`config.mk`:
```
export PLATFORM = asap7
export DESIGN_NAME = instruction_fetch
export DESIGN_NICKNAME = d
export VERILOG_FILES = /design/src/rtl/instruction_fetch.sv
export SDC_FILE = /design/constraint.sdc
export NUM_CORES = 1
export LEC_CHECK = 0
export BUFFER_PORTS_ARGS = -buffer_cell BUFx2_ASAP7_75t_R
export CAP_MARGIN = 0
export CORE_ASPECT_RATIO = 1.5
export CORE_MARGIN = 1
export CORE_UTILIZATION = 40
export CORNER = TC
export DETAILED_ROUTE_END_ITERATION = 12
export HOLD_SLACK_MARGIN = 3.0
export PLACE_DENSITY_LB_ADDON = 0.1
export SYNTH_ARGS = -nofsm -noshare
export SYNTH_HDL_FRONTEND = slang
export SYNTH_SLANG_ARGS = --single-unit
```
`constraint.sdc`:
```
# times in ps, capacitances in fF
create_clock -name clk_pi -period 330 [get_ports clk_pi]
set_input_delay 33 -clock clk_pi [delete_from_list [all_inputs] [get_ports clk_pi]]
set_output_delay 33 -clock clk_pi [all_outputs]
set_load 2 [all_outputs]
```
`src/rtl/instruction_fetch.sv`:
```
// rtl/instruction_fetch.sv - fetch stage: PC -> instruction-memory request/ack -> held instruction for decode
module instruction_fetch #(
    parameter int ADDR_WIDTH  = 16,
    parameter int INSTR_WIDTH = 16
) (
    input  logic                   clk_pi,
    input  logic                   reset_pi,
    input  logic                   clk_en_pi,
    input  logic                   halt_pi,
    input  logic                   flush_pi,
    input  logic [ADDR_WIDTH-1:0]  pc_pi,
    output logic                   pc_advance_po,
    output logic                   imem_req_po,
    output logic [ADDR_WIDTH-1:0]  imem_addr_po,
    input  logic                   imem_ack_pi,
    input  logic [INSTR_WIDTH-1:0] imem_rdata_pi,
    output logic [INSTR_WIDTH-1:0] instr_po,
    output logic [ADDR_WIDTH-1:0]  instr_pc_po,
    output logic                   instr_valid_po,
    input  logic                   instr_ready_pi,
    output logic [15:0]            fetch_count_po,
    output logic                   align_err_po
);

    localparam logic [1:0] S_IDLE  = 2'd0;
    localparam logic [1:0] S_WAIT  = 2'd1;
    localparam logic [1:0] S_DRAIN = 2'd2;
    localparam logic [1:0] S_HOLD  = 2'd3;

    logic [1:0]            state;
    logic                  pc_adv_q;
    logic                  start_fetch;
    logic [ADDR_WIDTH-1:0] aligned_pc;

    assign aligned_pc = {pc_pi[ADDR_WIDTH-1:1], 1'b0};

    // A new request is issued from IDLE, or straight out of HOLD once decode takes the instruction.
    assign start_fetch = !flush_pi && !halt_pi &&
                         ((state == S_IDLE) || ((state == S_HOLD) && instr_ready_pi));

    // The pulse register holds across a disabled cycle so the PC still steps exactly once.
    assign pc_advance_po = pc_adv_q & clk_en_pi;

    always_ff @(posedge clk_pi or posedge reset_pi) begin
        if (reset_pi) begin
            state          <= S_IDLE;
            imem_req_po    <= 1'b0;
            imem_addr_po   <= '0;
            instr_po       <= '0;
            instr_pc_po    <= '0;
            instr_valid_po <= 1'b0;
            pc_adv_q       <= 1'b0;
            fetch_count_po <= '0;
            align_err_po   <= 1'b0;
        end else if (clk_en_pi) begin
            pc_adv_q <= 1'b0;
            case (state)
                S_IDLE: begin
                end
                S_WAIT: begin
                    if (imem_ack_pi) begin
                        imem_req_po <= 1'b0;
                        if (flush_pi) begin
                            state <= S_IDLE;
                        end else begin
                            // imem_addr_po is held stable for the whole request, so it is the fetch PC
                            instr_po       <= imem_rdata_pi;
                            instr_pc_po    <= imem_addr_po;
                            instr_valid_po <= 1'b1;
                            pc_adv_q       <= 1'b1;
                            fetch_count_po <= fetch_count_po + 16'd1;
                            state          <= S_HOLD;
                        end
                    end else if (flush_pi) begin
                        state <= S_DRAIN;
                    end
                end
                S_DRAIN: begin
                    if (imem_ack_pi) begin
                        imem_req_po <= 1'b0;
                        state       <= S_IDLE;
                    end
                end
                S_HOLD: begin
                    if (flush_pi || instr_ready_pi) begin
                        instr_valid_po <= 1'b0;
                        state          <= S_IDLE;
                    end
                end
                default: state <= S_IDLE;
            endcase

            if (start_fetch) begin
                imem_req_po  <= 1'b1;
                imem_addr_po <= aligned_pc;
                state        <= S_WAIT;
                if (pc_pi[0]) begin
                    align_err_po <= 1'b1;
                end
            end
        end
    end

endmodule

```
After elaboration in Yosys (flattened, before gate mapping)
Cells that the tools add are included.
{"block": "totals", "ff_bits": 68, "input_bits": 39, "output_inout_bits": 68, "word_cells": 57}
{"block": "classes", "n_addsub": 1, "eq_ne": 9, "muxes": 17, "n_bitwise": 2, "reduce_logical": 19}
{"op": "adder 16 x 1 -> 16 bit, second input constant", "count": 1}
{"op": "two-way mux 2 bit", "count": 6}
{"op": "AND reduction 5 bit", "count": 2}
{"op": "two-way mux 1 bit", "count": 9}
{"op": "one-hot mux 2 bit (3 select lines)", "count": 1}
{"op": "AND reduction 3 bit", "count": 2}
{"op": "nonzero test 2 bit", "count": 3}
{"op": "equality test 2 bit, second input constant", "count": 2}
{"op": "!= test 2 bit, second input constant", "count": 2}
{"op": "!= test 4 bit, second input constant", "count": 1}
{"op": "AND reduction 4 bit", "count": 1}
{"op": "nonzero test 4 bit", "count": 1}
{"op": "logical AND 1 bit", "count": 3}
{"op": "!= test 3 x 2 -> 1 bit, second input constant", "count": 1}
{"op": "!= test 3 bit, second input constant", "count": 1}
{"op": "equality test 2 x 1 -> 1 bit, second input constant", "count": 1}
{"op": "logical NOT 1 bit", "count": 2}
{"op": "logical NOT 2 bit", "count": 1}
{"op": "logical OR 1 bit", "count": 2}
{"op": "!= test 2 x 1 -> 1 bit, second input constant", "count": 1}
{"op": "one-hot mux 1 bit (2 select lines)", "count": 1}
{"op": "AND reduction 2 bit", "count": 1}
{"op": "OR reduction 2 bit", "count": 1}
{"op": "AND 1 bit", "count": 1}
{"op": "inverter 1 bit", "count": 1}

Depth between registers and ports, before layout
{"block": "depth", "ltp_word": 6, "ltp_mapped": 7, "depth_no_buf": 5}

Worst setup path after synthesis
No wires, ideal clock.
{"block": "synth_path", "kind": "flip-flop to flip-flop", "startpoint": "register fetch_count_po[3]", "endpoint": "register fetch_count_po[15]", "setup_ps": 26.2, "t_arrival_ps": 270.2, "required_time_ps": 303.8, "path_slack_ps": 33.6, "path_stages_with_launch": 6, "path_buffers": 0, "synth_period_minus_slack_ps": 296.4, "cell_sequence": "DFFASRHQNx1 OR5x1 OR4x1 OR4x2 OR3x1 XNOR2x1"}
{"block": "synth_between", "elab_chain_cells": 1}
{"item": "start, declared", "line": "21", "text": "output logic [15:0] fetch_count_po,"}
{"item": "start signal, assigned", "line": "71", "text": "fetch_count_po <= fetch_count_po + 16'd1;"}
{"item": "adder 16 x 1 -> 16 bit", "line": "71"}
Every way passes these cells.
A chain may end at the register's enable or synchronous reset.

Worst setup path after layout
{"block": "layout_path", "startpoint": "register fetch_count_po[4]", "endpoint": "register fetch_count_po[15]"}
The elaborated chain is that of the path after synthesis.

==> flow_summary.toml <==
[worst_setup_path]
worstReg2RegEnd = "fetch_count_po[15]"
r2r_start = "fetch_count_po[4]"
slowest_stage = "DFFASRHQNx1"
cp-start-kind = "flip-flop"
slowest_delay_ps = 70
reg2regPathDepth = 5
crit_required_ps = 374
path_cells = "OR5x1 > OR4x1 > OR4x2 > OR3x1 > XNOR2x1"
worstSetupPathType = "flip-flop to flip-flop"
cp_max_fo = 4
end_kind = "flip-flop"
regToRegSetupSlack_ps = 31
worst_ep_arrival_time_ps = 343

[worst_hold_path]
hold_start = "pc_pi[15]"
whs_path_depth = 3
hold_class = "input port to flip-flop"
hold-path-endpoint = "imem_addr_po[15]"

[timing]
tightest_slew_ps = 121
fin_setup_tns_ps = 0
clock.fmax_ghz = 3.34
setup_viol_count_final = 0
hold_violations = 0
period_needed_ps = 299
finClkSkew_ps = 3.50
relSlewSlack_pct = 62.3
maxSlewViolCount = 0
min_period_over_period_pct = 90.7
timing.final.ws_setup_ps = 30.7
rsz0062_at_grt = "no"

[logic_synthesis]
yosys_register_bits = 68
async_reset_ff_share_pct = 100
yosys.cell_types.count = 24
synth_warnings = 1
synth_cells = 316
syn_area_um2 = 46.5
yosysSeqAreaShare_pct = 55.5
synthFlopType = "DFFASRHQNx1"
synthesis.area_per_instance_um2 = 0.147

[clock_network]
cts_tree = "built"
cts_buffers = 9
clk_pin_slew_ps = 21
clockRootBuffer = "BUFx4"
clock_sinks = 68
cts_setup_buffers = 0
htree_num_levels = 3
holdBufCountCts = 35
post_cts_resized = 0
cts.path.max_buffers = 2
clk_latency_ps = 61

[placed_design]
gp_congestion = 0.525
place_worst_setup_slack_ps = 30.8
dp_hpwl_um = 680
dpl_cell_area_um2 = 59.4
io_buffers = 104

[cells_and_area]
postLayoutCellArea_um2 = 63.6
fin_util_pct = 56.1
drive_above_1_share_pct = 43.7
diodes = 0
syn_to_final_growth_pct = 36.9
nets = 565
fill_cells = 647

[global_routing]
grt_max_degree = 43
grt-ovfl-total = 0
grt_pass1_vias = 3435
grtUsageTotal_pct = 7.50
grt_pass1_wl_um = 1540

[route]
first_pass_iters = 3
drc = 0
wl_per_cell_um = 1.53
totalWireLength_um = 956
ant_nets = 0
drt_iter0_markers = 61
vias = 3458
viasPerCell = 5.53

[status]
status = "complete, no violations"

[power_and_ir_drop]
cellPowerDensity_mw_per_mm2 = 17200
finalPower_mw = 1.09
p_leak_nw = 43.3
ir_drop_uv = 3010

[floorplanning]
dieArea_um2 = 164
start_util_pct = 41.0
coreArea_um2 = 113
die_x_um = 10.8
ios = 107
die_y_um = 15.2
rows = 48

[flow_run]
maxCapViolations = 0
## registers in the layout, indices dropped and copies added, names as in the netlist
register,cells
align_err_po,1
fetch_count_po,16
imem_addr_po,15
imem_req_po,1
instr_pc_po,15
instr_po,16
instr_valid_po,1
pc_adv_q,1
state,2
## cells in the final DEF, fill, tap and decap left out, types with 2 or more instances in the layout
| cell type | instances |
|---|---|
| BUFx3 | 7 |
| DFFASRHQNx1 | 68 |
| OR2x2 | 2 |
| XNOR2x2 | 12 |
| BUFx8 | 2 |
| OAI21x1 | 10 |
| AND3x1 | 5 |
| TIEHIx1 | 68 |
| BUFx6f | 2 |
| OA211x2 | 2 |
| BUFx2 | 141 |
| TIELOx1 | 2 |
| OR3x1 | 4 |
| OA21x2 | 46 |
| NOR2x1 | 5 |
| BUFx4 | 9 |
| OR4x1 | 7 |
| OR5x1 | 3 |
| XNOR2x1 | 2 |
| NAND2x1 | 17 |
| AND2x2 | 3 |
| INVx1 | 71 |
| AO21x1 | 34 |
## stage by stage
step / hold slack [ps] / cells
after CTS: 3.40 / 624
after global routing: 4.63 / 625
after global placement: 55.2 / 575
final: 9.13 / 625
after floorplan: 29.4 / 384
after detailed placement: 55.5 / 575
## synthesized netlist by cell type, drive strengths merged (2+ instances only)
cell	count	area share (%)
DFFASRHQN	68	55
OA211	2	0.50
OR4	8	1.8
NOR2	5	0.94
OR5	3	0.75
OR2	2	0.38
INV	72	6.8
OAI21	10	2.5
AND3	5	0.94
AO21	34	6.4
OR3	4	0.75
XNOR2	14	4.9
OA21	46	10
BUF	18	2.9
AND2	3	0.56
NAND2	17	3.2
## how the worst max path moves through the flow
stage | from | endpoint | slack [ps] | cells past startpoint
after floorplan | fetch_count_po[3] | fetch_count_po[15] | 34 | 5
after global placement | fetch_count_po[4] | fetch_count_po[15] | 35 | 5
after detailed placement | fetch_count_po[4] | fetch_count_po[15] | 31 | 5
after CTS | fetch_count_po[4] | fetch_count_po[15] | 30 | 5
after global routing | fetch_count_po[4] | fetch_count_po[15] | 24 | 5
final | fetch_count_po[4] | fetch_count_po[15] | 31 | 5
## area by class of cell
type                            instances  area, um2  area share [%]
Clock buffer                           13       1.55            2.43
Timing Repair Buffer                  149       11.1            17.5
Sequential cell                        68       25.8            40.5
Clock inverter                          1     0.0729           0.115
Inverter                               72       3.16            4.97
Tie cell                               70       3.06            4.81
Tap cell                               96       2.80            4.40
Multi-Input combinational cell        156       16.1            25.3
## power breakdown
| part | internal, mW | switching (mW) | total, mW |
|---|---|---|---|
| clock network | 0.0859 | 0.0800 | 0.166 |
| logic | 0.265 | 0.239 | 0.504 |
| registers | 0.370 | 0.0530 | 0.423 |
## per-layer routing
layer,wire length (um),global-route usage [%],share of wire [%]
M7,0,0,0
M6,0,0,0
M5,67,3.78,7.0
M4,97,3.44,10
M3,456,14.7,48
M2,335,15.2,35
## cells by family (layout without fill, tap and decap cells)
logic type / Yosys count / after routing / synth area share, %
other cells: 2 / 70 / 0.188
compound gates: 94 / 94 / 20.1
simple gates: 47 / 47 / 9.32
buf+inv: 90 / 235 / 9.70
xor+xnor: 15 / 15 / 5.24
flops: 68 / 68 / 55.5
## critical path: cells and delay by family, from the launching register on
family	cells	cell delay [ps]
xor+xnor	1	14
flops	1	70
simple gates	4	197
Power figures use the tool's default switching activity.
